## src/rtl/fast_pkt_pkg.sv

```systemverilog
// Shared FAST packet definitions for the UM datapath.
// Word codes, header offsets and the delay-line word bundle.
package fast_pkt_pkg;

    localparam logic [1:0] HEAD = 2'b01;
    localparam logic [1:0] TAIL = 2'b10;

    localparam logic [2:0] W_HEAD = 3'd0;
    localparam logic [2:0] W_ETH  = 3'd2;
    localparam logic [2:0] W_IP   = 3'd3;
    localparam logic [2:0] W_ICMP = 3'd4;
    localparam logic [2:0] W_BODY = 3'd5;

    localparam logic [15:0] ETH_IPV4      = 16'h0800;
    localparam logic [7:0]  IPV4_VER_IHL  = 8'h45;
    localparam logic [7:0]  IP_PROTO_ICMP = 8'h01;
    localparam logic [7:0]  ICMP_ECHO_REQ = 8'h08;
    localparam logic [7:0]  ICMP_ECHO_REP = 8'h00;

    localparam int PST_HI = 79;
    localparam int PST_LO = 72;

    typedef struct packed {
        logic [133:0] data;
        logic         wr;
        logic         valid;
        logic         valid_wr;
        logic [2:0]   widx;
    } fast_word_t;

    function automatic logic [15:0] cksum_add(input logic [15:0] ck,
                                              input logic [15:0] inc);
        logic [16:0] s;
        s = {1'b0, ck} + {1'b0, inc};
        return s[15:0] + {15'd0, s[16]};
    endfunction

endpackage

```

## src/rtl/pkt_dly_line.sv

```systemverilog
// Fixed-depth word delay line; also exposes the DIP low half
// of the word one stage behind the output for the IP swap.
module pkt_dly_line
    import fast_pkt_pkg::*;
#(
    parameter int DEPTH = 4
) (
    input  logic       clk,
    input  logic       rst_n,
    input  fast_word_t d,
    output fast_word_t q,
    output logic [15:0] nxt_dip_lo
);

    fast_word_t pipe [DEPTH];

    always_ff @(posedge clk or negedge rst_n) begin
        if (!rst_n) begin
            for (int i = 0; i < DEPTH; i++) pipe[i] <= '0;
        end else begin
            pipe[0] <= d;
            for (int i = 1; i < DEPTH; i++) pipe[i] <= pipe[i-1];
        end
    end

    assign q          = pipe[DEPTH-1];
    assign nxt_dip_lo = pipe[DEPTH-2].data[127:112];

endmodule

```

## src/rtl/ping_responder.sv

```systemverilog
// ICMP echo responder: classifies on input, rewrites delayed
// copies of requests into replies, counts good replies.
module ping_responder
    import fast_pkt_pkg::*;
#(
    parameter logic [7:0] REPLY_PST = 8'hfe,
    parameter int         LAT       = 5
) (
    input  logic         clk,
    input  logic         rst_n,
    input  logic         cfg_resp_en,
    input  logic [31:0]  cfg_local_ip,
    input  logic [133:0] in_resp_data,
    input  logic         in_resp_data_wr,
    input  logic         in_resp_data_valid,
    input  logic         in_resp_data_valid_wr,
    output logic [133:0] out_resp_data,
    output logic         out_resp_data_wr,
    output logic         out_resp_data_valid,
    output logic         out_resp_data_valid_wr,
    output logic [15:0]  reply_cnt
);

    typedef enum logic [1:0] {IDLE, HDR, BODY} state_t;

    state_t      state;
    logic [2:0]  widx_q;
    logic [31:0] ip_q;
    logic        en_q, m2_q, m3_q, req_q;

    logic        head, tail, acc, req_now, push, req_al;
    logic [2:0]  widx;
    fast_word_t  din, dq;
    logic [15:0] nxt_dip_lo;

    assign head = in_resp_data[133:132] == HEAD;
    assign tail = in_resp_data[133:132] == TAIL;
    assign acc  = in_resp_data_wr & (head | (state != IDLE));
    assign widx = head ? W_HEAD :
                  (widx_q < W_BODY ? widx_q + 3'd1 : W_BODY);

    assign req_now = acc & ~head & (state == HDR) & (widx == W_ICMP)
                   & en_q & m2_q & m3_q
                   & (in_resp_data[127:112] == ip_q[15:0])
                   & (in_resp_data[111:104] == ICMP_ECHO_REQ)
                   & (in_resp_data[103:96] == 8'h00);

    assign push = acc & tail & in_resp_data_valid_wr
                & (req_now | ((state == BODY) & req_q));

    always_ff @(posedge clk or negedge rst_n) begin
        if (!rst_n) begin
            state  <= IDLE;
            widx_q <= '0;
            ip_q   <= '0;
            en_q   <= 1'b0;
            m2_q   <= 1'b0;
            m3_q   <= 1'b0;
            req_q  <= 1'b0;
        end else if (acc) begin
            widx_q <= widx;
            if (head) begin
                state <= HDR;
                en_q  <= cfg_resp_en;
                ip_q  <= cfg_local_ip;
                m2_q  <= 1'b0;
                m3_q  <= 1'b0;
                req_q <= 1'b0;
            end else begin
                unique case (state)
                    HDR: begin
                        if (widx == W_ETH)
                            m2_q <= (in_resp_data[31:16] == ETH_IPV4)
                                  & (in_resp_data[15:8] == IPV4_VER_IHL);
                        if (widx == W_IP)
                            m3_q <= (in_resp_data[71:64] == IP_PROTO_ICMP)
                                  & (in_resp_data[15:0] == ip_q[31:16]);
                        if (widx == W_ICMP) req_q <= req_now;
                        if (tail) state <= IDLE;
                        else if (widx == W_ICMP) state <= BODY;
                    end
                    BODY: if (tail) state <= IDLE;
                    default: ;
                endcase
            end
        end
    end

    always_comb begin
        din          = '0;
        din.wr       = acc;
        din.valid_wr = acc & in_resp_data_valid_wr;
        din.valid    = din.valid_wr & in_resp_data_valid;
        din.widx     = widx;
        if (acc) din.data = in_resp_data;
    end

    pkt_dly_line #(.DEPTH(LAT - 1)) u_dly (
        .clk        (clk),
        .rst_n      (rst_n),
        .d          (din),
        .q          (dq),
        .nxt_dip_lo (nxt_dip_lo)
    );

    // The w4 decision lands exactly when the packet's w0 reaches the muxes.
    generate
        if (LAT == 5) begin : g_al0
            assign req_al = req_now;
        end else begin : g_al
            logic [LAT-6:0] sr;
            always_ff @(posedge clk or negedge rst_n) begin
                if (!rst_n) begin
                    sr <= '0;
                end else begin
                    sr[0] <= req_now;
                    for (int i = 1; i < LAT - 5; i++) sr[i] <= sr[i-1];
                end
            end
            assign req_al = sr[LAT-6];
        end
    endgenerate

    logic         cur_req, out_req_q, w4_fire;
    logic [15:0]  sip_lo_q;
    logic [133:0] od;

    assign cur_req = (dq.wr && dq.widx == W_HEAD) ? req_al : out_req_q;
    assign w4_fire = dq.wr & cur_req & (dq.widx == W_ICMP);

    always_comb begin
        od = dq.data;
        if (dq.wr && cur_req) begin
            unique case (dq.widx)
                W_HEAD: od[PST_HI:PST_LO] = REPLY_PST;
                W_ETH: begin
                    od[127:80] = dq.data[79:32];
                    od[79:32]  = dq.data[127:80];
                end
                W_IP: begin
                    od[47:16] = {dq.data[15:0], nxt_dip_lo};
                    od[15:0]  = dq.data[47:32];
                end
                W_ICMP: begin
                    od[127:112] = sip_lo_q;
                    od[111:104] = ICMP_ECHO_REP;
                    od[95:80]   = cksum_add(dq.data[95:80], 16'h0800);
                end
                default: ;
            endcase
        end
    end

    always_ff @(posedge clk or negedge rst_n) begin
        if (!rst_n) begin
            out_resp_data          <= '0;
            out_resp_data_wr       <= 1'b0;
            out_resp_data_valid    <= 1'b0;
            out_resp_data_valid_wr <= 1'b0;
            out_req_q              <= 1'b0;
            sip_lo_q               <= '0;
        end else begin
            out_resp_data          <= od;
            out_resp_data_wr       <= dq.wr;
            out_resp_data_valid    <= dq.valid;
            out_resp_data_valid_wr <= dq.valid_wr;
            out_req_q              <= cur_req;
            if (dq.wr && dq.widx == W_IP) sip_lo_q <= dq.data[31:16];
        end
    end

    // Good/bad flags of replies whose tail beat their w4 to the output.
    logic [3:0] cf_mem;
    logic [1:0] cf_rd, cf_wr;
    logic [2:0] cf_cnt;
    logic       pend_q;

    always_ff @(posedge clk or negedge rst_n) begin
        if (!rst_n) begin
            reply_cnt <= '0;
            cf_mem    <= '0;
            cf_rd     <= '0;
            cf_wr     <= '0;
            cf_cnt    <= '0;
            pend_q    <= 1'b0;
        end else if (w4_fire && cf_cnt != 3'd0) begin
            reply_cnt <= reply_cnt + {15'd0, cf_mem[cf_rd]};
            cf_rd     <= cf_rd + 2'd1;
            if (push) begin
                cf_mem[cf_wr] <= in_resp_data_valid;
                cf_wr         <= cf_wr + 2'd1;
            end else begin
                cf_cnt <= cf_cnt - 3'd1;
            end
        end else if ((w4_fire || pend_q) && push) begin
            reply_cnt <= reply_cnt + {15'd0, in_resp_data_valid};
            pend_q    <= 1'b0;
        end else if (w4_fire) begin
            pend_q <= 1'b1;
        end else if (push) begin
            cf_mem[cf_wr] <= in_resp_data_valid;
            cf_wr         <= cf_wr + 2'd1;
            cf_cnt        <= cf_cnt + 3'd1;
        end
    end

endmodule

```

## config.mk

```make
export PLATFORM = ihp-sg13g2
export DESIGN_NAME = ping_responder
export DESIGN_NICKNAME = d
export VERILOG_FILES = /design/src/rtl/fast_pkt_pkg.sv /design/src/rtl/pkt_dly_line.sv /design/src/rtl/ping_responder.sv
export SDC_FILE = /design/constraint.sdc
export NUM_CORES = 1
export LEC_CHECK = 0
export BUFFER_PORTS_ARGS = -buffer_cell sg13g2_buf_2
export CORE_ASPECT_RATIO = 2
export CORE_MARGIN = 20
export CORE_UTILIZATION = 55
export DETAILED_ROUTE_END_ITERATION = 8
export PLACE_DENSITY_LB_ADDON = 0.08
export SYNTH_ARGS = -nofsm -noshare
export SYNTH_HDL_FRONTEND = slang
export SYNTH_SLANG_ARGS = --single-unit
export TNS_END_PERCENT = 50
```

## constraint.sdc

```tcl
create_clock -name clk -period 3.9 [get_ports clk]
set_input_delay 0.195 -clock clk [delete_from_list [all_inputs] [get_ports clk]]
set_output_delay 0.195 -clock clk [all_outputs]
set_load 0.01 [all_outputs]
```

## ihp-sg13g2_excerpts/config.mk

```make
# From ihp-sg13g2/config.mk (excerpt)
# A value set with ?= is a default, which the design's own settings replace.
export DONT_USE_CELLS += \
sg13g2_lgcp_1 \
sg13g2_sighold \
sg13g2_slgcp_1 \
sg13g2_dfrbp_2
export CORE_MARGIN ?= 17.5
export PLACE_DENSITY ?= 0.65
export MIN_ROUTING_LAYER    ?= Metal2
export MAX_ROUTING_LAYER    ?= Metal5
```

## ihp-sg13g2_excerpts/tech.lef

```lef
# From ihp-sg13g2/lef/sg13g2_tech.lef (excerpt)
LAYER Metal2
  TYPE ROUTING ;
  DIRECTION VERTICAL ;
  PITCH 0.48 ;
  WIDTH 0.20 ;
END Metal2
LAYER Metal3
  TYPE ROUTING ;
  DIRECTION HORIZONTAL ;
  PITCH 0.42 ;
  WIDTH 0.20 ;
END Metal3
LAYER Metal4
  TYPE ROUTING ;
  DIRECTION VERTICAL ;
  PITCH 0.48 ;
  WIDTH 0.20 ;
END Metal4
LAYER Metal5
  TYPE ROUTING ;
  DIRECTION HORIZONTAL ;
  PITCH 0.42 ;
  WIDTH 0.20 ;
END Metal5
# From ihp-sg13g2/lef/sg13g2_stdcell.lef (excerpt)
SITE CoreSite
  CLASS CORE ;
  SIZE 0.48 BY 3.78 ;
END CoreSite
```

## ihp-sg13g2_excerpts/setRC.tcl

```tcl
# From ihp-sg13g2/setRC.tcl (excerpt)
# Resistance in kohm and capacitance in pF, per um of wire. Final timing uses extracted values instead.
set_layer_rc -layer Metal2 -resistance 2.53519E-03 -capacitance 1.69121E-04
set_layer_rc -layer Metal3 -resistance 1.54329E-03 -capacitance 1.82832E-04
set_layer_rc -layer Metal4 -resistance 6.31424E-04 -capacitance 1.66454E-04
set_layer_rc -layer Metal5 -resistance 6.84051E-04 -capacitance 8.57431E-05
set_wire_rc -signal -resistance 2.07259E-03 -capacitance 1.73072E-04
set_wire_rc -clock -resistance 2.48603E-03 -capacitance 1.44812E-04
```

## ihp-sg13g2_excerpts/cells.lib

```liberty
/* Excerpt of the cell library that the flow read, with its values unchanged. It holds, for a
   selection of cell families, the type with the most total area after synthesis (run 1). It also
   covers part of the worst setup path after synthesis (run 1). Delay tables are given for some arcs
   of that path, cut to the rows and columns near its slews and loads. Where several tables fit an
   arc's edges, the slowest sets its delay; tables that set no delay on this path are left out.
   Everything else is left out. */
/* ihp-sg13g2/lib/sg13g2_stdcell_typ_1p20V_25C.lib */
library (sg13g2_stdcell_typ_1p20V_25C) {
  delay_model : table_lookup;
  capacitive_load_unit (1,pf);
  leakage_power_unit : "1pW";
  time_unit : "1ns";
  voltage_unit : "1V";
  nom_temperature : 25;
  nom_voltage : 1.2;
  operating_conditions (sg13g2_stdcell_typ_1p20V_25C) {
    process : 1;
    temperature : 25;
    voltage : 1.2;
  }
  lu_table_template (TIMING_DELAY_7x7ds1) {
    variable_1 : input_net_transition;
    variable_2 : total_output_net_capacitance;
  }
  cell (sg13g2_and2_1) {
    area : 9.072;
    cell_leakage_power : 137.61;
    pin (X) {
      direction : "output";
      function : "(A*B)";
    }
    pin (A) {
      direction : "input";
      capacitance : 0.00254256;
      rise_capacitance : 0.00254437;
      fall_capacitance : 0.00254074;
    }
    pin (B) {
      direction : "input";
      capacitance : 0.00253612;
      rise_capacitance : 0.0025895;
      fall_capacitance : 0.00248274;
    }
  }
  cell (sg13g2_and4_1) {
    area : 14.5152;
    pin (X) {
      direction : "output";
      function : "(A*B*C*D)";
      timing () {
        related_pin : "B";
        timing_sense : positive_unate;
        timing_type : combinational;
        cell_rise (TIMING_DELAY_7x7ds1) {
          index_1 ("0.0966, 0.174, 0.3294");
          index_2 ("0.001, 0.0234");
          values ( \
            "0.157046, 0.240545", \
            "0.18056, 0.26552", \
            "0.217087, 0.304998" \
          );
        }
      }
    }
    pin (A) {
      direction : "input";
      capacitance : 0.00236977;
      rise_capacitance : 0.0023564;
      fall_capacitance : 0.00238314;
    }
    pin (B) {
      direction : "input";
      capacitance : 0.00249579;
      rise_capacitance : 0.00253026;
      fall_capacitance : 0.00246131;
    }
    pin (C) {
      direction : "input";
      capacitance : 0.00249119;
      rise_capacitance : 0.00253497;
      fall_capacitance : 0.00244741;
    }
    pin (D) {
      direction : "input";
      capacitance : 0.00249915;
      rise_capacitance : 0.00255237;
      fall_capacitance : 0.00244592;
    }
  }
  cell (sg13g2_dfrbpq_1) {
    area : 48.9888;
    cell_leakage_power : 510.516;
    pin (Q) {
      direction : "output";
      function : "IQ";
      timing () {
        related_pin : "CLK";
        timing_sense : non_unate;
        timing_type : rising_edge;
        cell_rise (TIMING_DELAY_7x7ds1) {
          index_1 ("0.0186, 0.0966, 0.174");
          index_2 ("0.001, 0.0234");
          values ( \
            "0.156312, 0.221556", \
            "0.193883, 0.259702", \
            "0.219552, 0.28525" \
          );
        }
      }
    }
    pin (CLK) {
      direction : "input";
      capacitance : 0.00276968;
      rise_capacitance : 0.00296935;
      fall_capacitance : 0.00253673;
    }
    pin (D) {
      direction : "input";
      capacitance : 0.00141962;
      rise_capacitance : 0.00140953;
      fall_capacitance : 0.00142972;
    }
    pin (RESET_B) {
      direction : "input";
      capacitance : 0.00508666;
      rise_capacitance : 0.00509659;
      fall_capacitance : 0.00507838;
    }
    ff (IQ,IQN) {
      clear : "RESET_B'";
      clocked_on : "CLK";
      next_state : "D";
    }
  }
  cell (sg13g2_mux2_1) {
    area : 18.144;
    cell_leakage_power : 246.339;
    pin (X) {
      direction : "output";
      function : "(!S*A0)+(S*A1)";
      timing () {
        related_pin : "S";
        timing_sense : negative_unate;
        timing_type : combinational;
        when : "(A0 * !A1)";
        cell_fall (TIMING_DELAY_7x7ds1) {
          index_1 ("0.0186, 0.0966, 0.174");
          index_2 ("0.001, 0.0234, 0.039");
          values ( \
            "0.138607, 0.204684, 0.240811", \
            "0.171992, 0.237997, 0.274246", \
            "0.193266, 0.259153, 0.295551" \
          );
        }
      }
    }
    pin (A0) {
      direction : "input";
      capacitance : 0.00278055;
      rise_capacitance : 0.00282301;
      fall_capacitance : 0.00273808;
    }
    pin (A1) {
      direction : "input";
      capacitance : 0.00288461;
      rise_capacitance : 0.0029269;
      fall_capacitance : 0.00284232;
    }
    pin (S) {
      direction : "input";
      capacitance : 0.00505031;
      rise_capacitance : 0.00509659;
      fall_capacitance : 0.00500403;
    }
  }
  cell (sg13g2_nand3_1) {
    area : 9.072;
    pin (Y) {
      direction : "output";
      function : "!(A*B*C)";
      timing () {
        related_pin : "C";
        timing_sense : negative_unate;
        timing_type : combinational;
        cell_fall (TIMING_DELAY_7x7ds1) {
          index_1 ("0.0186, 0.0966, 0.174");
          index_2 ("0.001, 0.0234, 0.039");
          values ( \
            "0.0571511, 0.192513, 0.285443", \
            "0.0828929, 0.223763, 0.317191", \
            "0.099889, 0.250183, 0.344842" \
          );
        }
      }
    }
    pin (A) {
      direction : "input";
      capacitance : 0.00287977;
      rise_capacitance : 0.00291574;
      fall_capacitance : 0.0028438;
    }
    pin (B) {
      direction : "input";
      capacitance : 0.00300949;
      rise_capacitance : 0.00311491;
      fall_capacitance : 0.00290407;
    }
    pin (C) {
      direction : "input";
      capacitance : 0.00297917;
      rise_capacitance : 0.00310025;
      fall_capacitance : 0.00285809;
    }
  }
  cell (sg13g2_nor4_1) {
    area : 10.8864;
    pin (Y) {
      direction : "output";
      function : "!(A+B+C+D)";
      timing () {
        related_pin : "D";
        timing_sense : negative_unate;
        timing_type : combinational;
        cell_rise (TIMING_DELAY_7x7ds1) {
          index_1 ("0.0186, 0.0966");
          index_2 ("0.001, 0.0234, 0.039");
          values ( \
            "0.0712824, 0.340684, 0.524092", \
            "0.0957404, 0.36616, 0.550425" \
          );
        }
      }
    }
    pin (A) {
      direction : "input";
      capacitance : 0.00298675;
      rise_capacitance : 0.0029524;
      fall_capacitance : 0.00302109;
    }
    pin (B) {
      direction : "input";
      capacitance : 0.003003;
      rise_capacitance : 0.00299387;
      fall_capacitance : 0.00301212;
    }
    pin (C) {
      direction : "input";
      capacitance : 0.00297233;
      rise_capacitance : 0.00298617;
      fall_capacitance : 0.00295848;
    }
    pin (D) {
      direction : "input";
      capacitance : 0.00283259;
      rise_capacitance : 0.00292446;
      fall_capacitance : 0.00274073;
    }
  }
  cell (sg13g2_o21ai_1) {
    area : 9.072;
    pin (Y) {
      direction : "output";
      function : "!((A1+A2)*B1)";
      timing () {
        related_pin : "A1";
        timing_sense : negative_unate;
        timing_type : combinational;
        cell_fall (TIMING_DELAY_7x7ds1) {
          index_1 ("0.0186, 0.0966, 0.174");
          index_2 ("0.001, 0.0234");
          values ( \
            "0.0463427, 0.141384", \
            "0.0732122, 0.176555", \
            "0.089886, 0.206298" \
          );
        }
      }
    }
    pin (A1) {
      direction : "input";
      capacitance : 0.00337155;
      rise_capacitance : 0.00346418;
      fall_capacitance : 0.00327892;
    }
    pin (A2) {
      direction : "input";
      capacitance : 0.0033406;
      rise_capacitance : 0.00352754;
      fall_capacitance : 0.00315366;
    }
    pin (B1) {
      direction : "input";
      capacitance : 0.00320963;
      rise_capacitance : 0.00329962;
      fall_capacitance : 0.00311964;
    }
  }
}
```

# Cells and area after synthesis (run 1), for the excerpt's cell types
# synth_cells_by_type
lib_cell,count,area_um2
dfrbpq_1,783,38358.2
mux2_1,117,2122.8
and2_1,139,1261.0
o21ai_1,75,680.4
nor4_1,26,283.0
nand3_1,13,117.9
and4_1,6,87.1
types not in the excerpt (29),426,4078.9
all cells,1585,46989.4

# Worst setup path after synthesis (run 1), arc by arc
# Ideal clock, no wire load.
# synth_launch
kind,register to register
launch_clock_arrival_ns,0.0000
# synth_arcs
lib_cell,pins,edges,in_slew_ns,load_pF,cell_delay_ns
dfrbpq_1,CLK to Q,rise to rise,0.0000,0.0087,0.1698
buf_8,A to X,rise to rise,0.0467,0.0205,0.0772
nor2b_2,B_N to Y,rise to rise,0.0251,0.0061,0.0968
nand3_1,C to Y,rise to fall,0.0474,0.0146,0.1500
nor4_2,C to Y,fall to rise,0.1468,0.0049,0.1495
and4_1,B to X,rise to rise,0.1152,0.0027,0.1689
buf_2,A to X,rise to rise,0.0387,0.0115,0.0818
o21ai_1,A1 to Y,rise to fall,0.0361,0.0036,0.0634
buf_4,A to X,fall to fall,0.0575,0.0403,0.1086
nor4_1,D to Y,fall to rise,0.0459,0.0051,0.1292
mux2_1,S to X,rise to fall,0.1574,0.0014,0.1900
# synth_capture
t_arrival_ns,1.3850
required_ns,3.7784
setup_slack_ns,2.3933

==> metrics.md, run 1 <==
| Metric | Value |
|---|---|
| # H-tree levels | `4` |
| Largest net degree at the start of global routing | `17` |
| Diodes inserted | `0` |
| Status | `complete, but fails checks` |
| Core area | `84260 µm²` |
| Crit path buffers/inverters | `2` |
| Warnings from Yosys | `1` |
| Metal3 routed WL | `31.53 mm` |
| Tcrit/Tclk final | `0.6469` |
| Failing checks | `max-fanout violations` |
| CP top delay family | `simple AND/OR/NAND/NOR gates` |
| Most frequent cells in the layout | `783 x dfrbpq_1, 326 x buf_2, 199 x buf_1` |
| Synthesized instance count | `1585` |
| Metal2 wire length | `41.86 mm` |
| Num tapcells | `0` |
| CP Capture Type | `flip-flop` |
| TritonCTS clock tree | `done` |
| Ratio of cells with drive above 1 in the final layout | `0.2009` |
| Sw frac | `0.1446` |
| Clk pwr share | `0.344` |
| Comb power frac | `0.048` |
| Initial antenna violation count | `0` |
| Leakage Power | `2137 nW` |
| RSZ-0062 raised after global routing | `no` |
| First-pass iteration count of the detailed router | `4` |
| Design Power | `0.02041 W` |
| Clk buf depth | `3` |
| Sequential share of power | `0.609` |
| Vias/cell | `6.066` |
| Nets@finish | `2464` |
| Mapped Area | `46990 µm²` |
| GR Overflow Total | `0` |
| Synth Net Count | `1757` |
| Max-slew violation count | `0` |
| Critical Path Source Type | `input pin` |
| Total number of vias | `about 14000` |
| Starting Density | `0.5577` |
| Max-slew headroom | `0.6788` |
| Crit-path cells | `dlygate4sd3_1 > buf_2 > nor4_1 > nand4_1 > nor4_2 > and4_1 > mux2_1 > nand3b_1 > mux2_1` |
| First-pass GRT wire length | `112.8 mm` |
| Die height | `453.4 µm` |
| Endpoints failing setup | `0` |
| Gpl congestion | `~0.56` |
| Top FF cell, synth | `dfrbpq_1` |
| Setup Fix Bufs, Post-CTS | `0` |
| Post-Place Setup Slack | `1.334 ns` |
| Number of synthesized register bits | `783` |
| Final HPWL DP | `56.30 mm` |
| Sw Pwr | `0.002952 W` |
| Final-report hold violation count | `0` |
| Resized cells post-CTS | `0` |
| Register area share after synthesis | `0.8163` |
| GRT Resource Usage Total | `0.08824` |
| Crit-path slowest cell | `nand3b_1` |
| Max Cap Viol | `0` |
| Residual DRC | `0` |
| Vias in the first global route | `14877` |
| Crit Path Class | `input pin to flip-flop` |
| Worst VDD drop | `6.438 mV` |
| Pint | `0.01746 W` |
| Worst EP required | `4.11 ns` |
| Post-synth cell types | `36` |
| Area Overhead vs Synth | `25.14%` |
| Sum of negative setup slack | `0 ns` |
| Root buf cell | `buf_16` |
| Final setup margin | `1.377 ns` |
| Worst-Skew Late Latency | `0.34 ns` |
| Syn avg cell area | `around 30 µm²` |
| Worst min path class | `input pin to flip-flop` |
| CP Data Arrival Time | `2.74 ns` |
| PD cells | `347.1 nW/µm²` |
| CP dominant cell by count | `mux2_1` |
| Most common cell after layout, fill and taps aside | `dfrbpq_1` |
| DRT Wirelength | `75.19 mm` |
| Max Fclk | `396.3 MHz` |
| Antenna viol nets, final | `0` |
| Worst Max-Slew Pin Slew | `0.8054 ns` |
| Die ar. | `roughly 110000 µm²` |
| TritonCTS buffer count | `115` |
| Port Buffers | `~320` |
| Max-fanout violation count | `1` |
| Hold buffers post-CTS | `between 100 and 150` |
| Clk_skew | `0.007637 ns` |
| 1st-iter DRT viols | `680` |
| Die Wd | `246.7 µm` |
| WL Metal4 | `about 1.8 mm` |
| Hold Slack | `0.03350 ns` |
| Drt wl/cell | `32.62 µm` |
| Crit-path max FO | `8` |
| Final Critical Period | `roughly 2.5 ns` |
| Site Rows | `108` |
| Filler instances | `between 3000 and 4000` |
| Clock sinks | `783` |
| CP max stage delay | `0.51 ns` |
| Worst-path clk slew | `around 0.02 ns` |
| Ports | `325` |
## synthesized netlist by cell type (6+ instances only)
cell	n	area share
a21o_1	7	0.0019
o21ai_1	75	0.014
inv_1	72	0.0083
buf_4	6	0.0019
a21oi_1	14	0.0027
xor2_1	25	0.0077
nor2_1	35	0.0054
a221oi_1	6	0.0019
a22oi_1	45	0.010
nand3_1	13	0.0025
nor3_1	19	0.0037
dfrbpq_1	783	0.82
nand2b_1	8	0.0015
nand4_1	16	0.0037
nand2_1	50	0.0077
buf_1	51	0.0079
and4_1	6	0.0019
and2_1	139	0.027
mux2_1	117	0.045
buf_2	10	0.0019
xnor2_1	32	0.0099
nor4_1	26	0.0060
## through the flow
step | std cells | utilization | instance area, µm²
after global placement | 2039 | 0.6020 | 50730
after global routing | 2305 | 0.6979 | 58810
after floorplan | 1585 | - | 46990
after detailed placement | 2039 | 0.6020 | 50730
final | 2305 | 0.6979 | 58810
after CTS | 2298 | 0.6966 | 58690
## kinds of logic (layout without fill, tap and decap cells)
kind of cell    Yosys count  after routing  share of synthesized area
flops                   783            783                     0.8163
simple gates            336            336                    0.06599
compound gates          148            148                    0.03163
buf+inv                 143            863                    0.02247
mux                     118            118                    0.04599
xor+xnor                 57             57                    0.01761
## power groups by stage
stage	sequential [W]	clock [W]	combinational [W]
after global placement	0.0125	0	0.000878
after detailed placement	0.0125	0	0.000891
after global routing	0.0125	0.00737	0.00107
after floorplan	0.0124	0	0.000428
after CTS	0.0124	0.00710	0.000977
final	0.0124	0.00702	0.000972
## layout make-up
type,count,area [µm²],share of cell area
multi-input cells,659,7577,0.1288
inverters,72,391.9,0.006664
clock buffers,129,5851,0.09950
flip-flops and latches,783,38360,0.6523
clock inverters,1,5.443,0.00009256
repair buffers,661,6623,0.1126
## routing by layer
| metal | vias to the layer above | GRT usage | part of all wire |
|---|---|---|---|
| Metal1 | 7418 | - | - |
| Metal2 | 6310 | 0.2347 | 0.56 |
| Metal3 | 252 | 0.1291 | 0.42 |
| Metal4 | 2 | 0.001171 | 0.024 |
| Metal5 | - | 0 | 0.000027 |
## worst register-to-register path, stage delays in order (launching register included)
cell	delay, ns
dfrbpq_1	0.19
inv_1	0.06
nor2_1	0.16
nand3_1	0.38
nor2_1	0.34
buf_1	0.21
buf_1	0.18
buf_1	0.19
buf_1	0.19
and2_1	0.13
a221oi_1	0.04
inv_1	0.04
## sequential cells by signal, indices dropped and copies added (netlist names), 3 cells and up
signal	count
cf_cnt	3
cf_mem	4
ip_q	32
out_resp_data	134
reply_cnt	16
sip_lo_q	16
u_dly.nxt_dip_lo	16
u_dly.pipe	404
u_dly.q	140
widx_q	3
## path summary, 6_finish.rpt
| kind | cells past startpoint | end | startpoint | slack (ns) |
|---|---|---|---|---|
| max in group asynchronous | 6 | out_resp_data[12] | rst_n | 2.61 |
| worst min-delay path | 2 | u_dly.pipe[477] | in_resp_data[51] | 0.03 |
| worst max-delay path | 9 | out_resp_data[79] | in_resp_data[97] | 1.38 |
| worst max register to register | 11 | out_resp_data[86] | u_dly.q[5] | 1.68 |
| worst min register to register | 0 | u_dly.q[94] | u_dly.pipe[234] | 0.18 |
| min in group asynchronous | 2 | u_dly.pipe[449] | rst_n | 0.28 |
No activity file was read; power rests on OpenSTA's default activity.
==> run 2, diff against run 1 <==
--- a/config.mk
+++ b/config.mk
@@ -5,6 +5,7 @@
 export SDC_FILE = /design/constraint.sdc
 export NUM_CORES = 1
 export LEC_CHECK = 0
+export ABC_AREA = 1
 export BUFFER_PORTS_ARGS = -buffer_cell sg13g2_buf_2
 export CORE_ASPECT_RATIO = 2
 export CORE_MARGIN = 20
==> constraint.sdc (replaced) <==
create_clock -name clk -period 2.5 [get_ports clk]
set_input_delay 0.125 -clock clk [delete_from_list [all_inputs] [get_ports clk]]
set_output_delay 0.125 -clock clk [all_outputs]
set_load 0.01 [all_outputs]
==> run 2 against run 1 <==
  * The run still ends with max-fanout violations unresolved
  * Register-to-register slack lost 1.4 ns
  * Via count grew 8.4%
  * Utilization grew 1.5 points
  * Synthesized area grew 0.61%
  * Largest power group unchanged
  * Highest routed layer unchanged
  * Critical endpoint is now out_resp_data[45]
==> metrics.md, run 2 <==
| Metric | Value |
|---|---|
| TritonCTS buffer count | `115` |
| Gpl congestion | `about 0.55` |
| Core area | `84460 µm²` |
| Largest Register | `u_dly.pipe` |
| 1st-iter DRT viols | `657` |
| Ports | `325` |
| Fin area | `60220 µm²` |
| GRT Resource Usage Total | `0.08840` |
| Num tapcells | `0` |
| Register area share after synthesis | `0.8114` |
| Most common cell after layout, fill and taps aside | `dfrbpq_1` |
| Max Fclk | `between 400 and 500 MHz` |
| Clk_skew | `a little under 0.009 ns` |
| Final HPWL DP | `around 57 mm` |
| First-pass iteration count of the detailed router | `4` |
| TritonCTS clock tree | `done` |
| Die height | `454.6 µm` |
| PD cells | `552.7 nW/µm²` |
| Crit-path slowest cell | `dlygate4sd3_1` |
| Failing checks | `max-fanout violations` |
| Worst EP required | `2.70 ns` |
| Placed Area | `51590 µm²` |
| Most frequent cells in the layout | `783 x dfrbpq_1, 336 x buf_2, 214 x buf_1` |
| CP Data Arrival Time | `2.50 ns` |
| Yosys top cell area share | `0.8114` |
| Max-fanout violation count | `1` |
| Max reg flops | `404` |
| Top-count cell post-synth | `dfrbpq_1` |
| Worst Max-Slew Pin Slew | `0.4653 ns` |
| Critical Path Source Type | `input pin` |
| Metal2 wire length | `40.47 mm` |
| Synthesized instance count | `1841` |
| Starting Density | `0.5598` |
| # H-tree levels | `4` |
| Mapped Area | `47280 µm²` |
| Metal3 routed WL | `34.41 mm` |
| Crit-path max FO | `8` |
| Worst-path clk slew | `0.02 ns` |
| WL Metal4 | `1.522 mm` |
| Residual DRC | `0` |
| Filler instances | `3293` |
| Largest net degree at the start of global routing | `17` |
| Drt wl/cell | `28.93 µm` |
| Vias/cell | `5.741` |
| CP Capture Type | `flip-flop` |
| Die Wd | `between 200 and 250 µm` |
| Crit Path Class | `input pin to flip-flop` |
| Final-report hold violation count | `0` |
| Die ar. | `112400 µm²` |
| Top cells by area in the synthesized netlist | `dfrbpq_1 81%, nor2_1 2.5%, nand2_1 2.3%` |
| Vias in the first global route | `roughly 16000` |
| Ratio of cells with drive above 1 in the final layout | `0.1871` |
| Synth Net Count | `2013` |
| Clk buf depth | `3` |
| Max-slew violation count | `0` |
| Worst min path class | `input pin to asynchronous set/reset pin` |
| Status | `complete, but fails checks` |
| First-pass GRT wire length | `116.0 mm` |
| Fin util | `0.7130` |
| Root buf cell | `buf_16` |
| Endpoints failing setup | `0` |
| Top post-synthesis cells by count | `783 x dfrbpq_1, 189 x inv_1, 162 x nor2_1, 151 x nand2_1, 117 x o21ai_1` |
| Site Rows | `108` |
| Leakage Power | `2056 nW` |
| DRT Wirelength | `between 70 and 80 mm` |
| Clock sinks | `between 700 and 800` |
| Worst VDD drop | `7.914 mV` |
| Number of synthesized register bits | `783` |
| Initial antenna violation count | `0` |
| Port Buffers | `324` |
| Worst-Skew Late Latency | `0.34 ns` |
| Top FF cell, synth | `dfrbpq_1` |
| Max Cap Viol | `0` |
| Diodes inserted | `0` |
| RSZ-0062 raised after global routing | `no` |
| Syn avg cell area | `about 26 µm²` |
| Cell taking the most area after synthesis | `dfrbpq_1` |
| Nets@finish | `2800` |
| Crit-path cells | `dlygate4sd3_1 > buf_2 > nor2_1 > nand2_2 > inv_1 > nand2_2 > nor2_1 > nand2_1 > nor2_1 > nand3_1 > nand2_2 > nand2_2 > nor2_1 > buf_8 > buf_1 > buf_1 > buf_1 > a21oi_1 > o21ai_1` |
| GR Overflow Total | `0` |
| Final Critical Period | `between 2 and 2.5 ns` |
| Sum of negative setup slack | `0 ns` |
| Warnings from Yosys | `1` |
| Hold Slack | `0.08967 ns` |
| Tcrit/Tclk final | `0.9204` |
| Max-slew headroom | `0.8144` |
| Area Overhead vs Synth | `27.37%` |
| Post-synth cell types | `28` |
| CP max stage delay | `0.36 ns` |
| Total number of vias | `15161` |
| Antenna viol nets, final | `0` |
-- run 2: changes by cell type after synthesis, moves of 8 or more --
cell / previous run / this run
and2_1: 139 / 2
nor2_1: 35 / 162
inv_1: 72 / 189
nor2b_1: 3 / 116
nand2_1: 50 / 151
mux2_1: 117 / 25
a21oi_1: 14 / 78
o21ai_1: 75 / 117
xor2_1: 25 / 7
nor4_1: 26 / 10
nand3_1: 13 / 23
nor3_1: 19 / 9
a22oi_1: 45 / 36
nor2_2: 0 / 8
-- run 2: critical path: cells and delay by family --
kind	cells	cell delay [ns]
simple gates	10	1.10
buf+inv	7	1.09
compound gates	2	0.17
-- run 2: stage by stage --
stage / cells / worst slack (ns) / power [W]
final: 2641 / 0.1990 / 0.03328
after global routing: 2641 / 0.01602 / 0.03417
after CTS: 2641 / 0.07579 / 0.03345
after detailed placement: 2342 / 0.003619 / 0.02232
after global placement: 2342 / 0.003568 / 0.02224
after floorplan: 1841 / 0.8299 / 0.02118
-- run 2: per-layer routing --
| metal | GRT usage | up-vias | share of wire |
|---|---|---|---|
| Metal4 | 0.001144 | 2 | 0.020 |
| Metal5 | 0 | - | 0.000026 |
| Metal1 | - | 8131 | - |
| Metal2 | 0.2200 | 6773 | 0.53 |
| Metal3 | 0.1403 | 255 | 0.45 |
-- run 2: cell type report --
class | count | area (µm²) | share of cell area
clock buffer | 129 | 5851 | 0.09717
clock inverter | 1 | 5.443 | 0.00009039
inverter | 190 | 1040 | 0.01726
multi-input combinational | 811 | 7421 | 0.1232
sequential | 783 | 38360 | 0.6370
timing repair buffer | 727 | 7544 | 0.1253
-- run 2: final timing paths --
kind	startpoint	end	slack, ns	cells after the start
min in group clk	in_resp_data[104]	u_dly.pipe[530]	0.09	3
max	in_resp_data[97]	out_resp_data[45]	0.20	19
max in group asynchronous	rst_n	cf_mem[2]	1.48	6
max reg2reg	widx_q[0]	out_resp_data[119]	0.31	14
min	rst_n	ip_q[26]	0.09	1
min reg2reg	u_dly.pipe[152]	u_dly.q[12]	0.18	0
-- run 2: cells by family after synthesis --
kind of cell | count (synthesis) | share of synthesized area
AOI/OAI and AO/OA | 234 | 0.04652
xor gates and xnor gates | 43 | 0.01320
buffers and inverters | 247 | 0.03193
DFF | 783 | 0.8114
muxes | 25 | 0.009595
and+or+nand+nor | 509 | 0.08739
-- run 2: where the power goes --
part           internal (W)  switching (W)
Sequential           0.0199       0.000475
Combinational      0.000903        0.00108
Clock               0.00747        0.00350
-- run 2: what timing repair did --
action	4_1_cts	5_1_grt
hold endpoints to repair	169	0
resized for setup	0	3
hold buffers	169	0
endpoints found under the setup margin	0	58
setup buffers	0	0
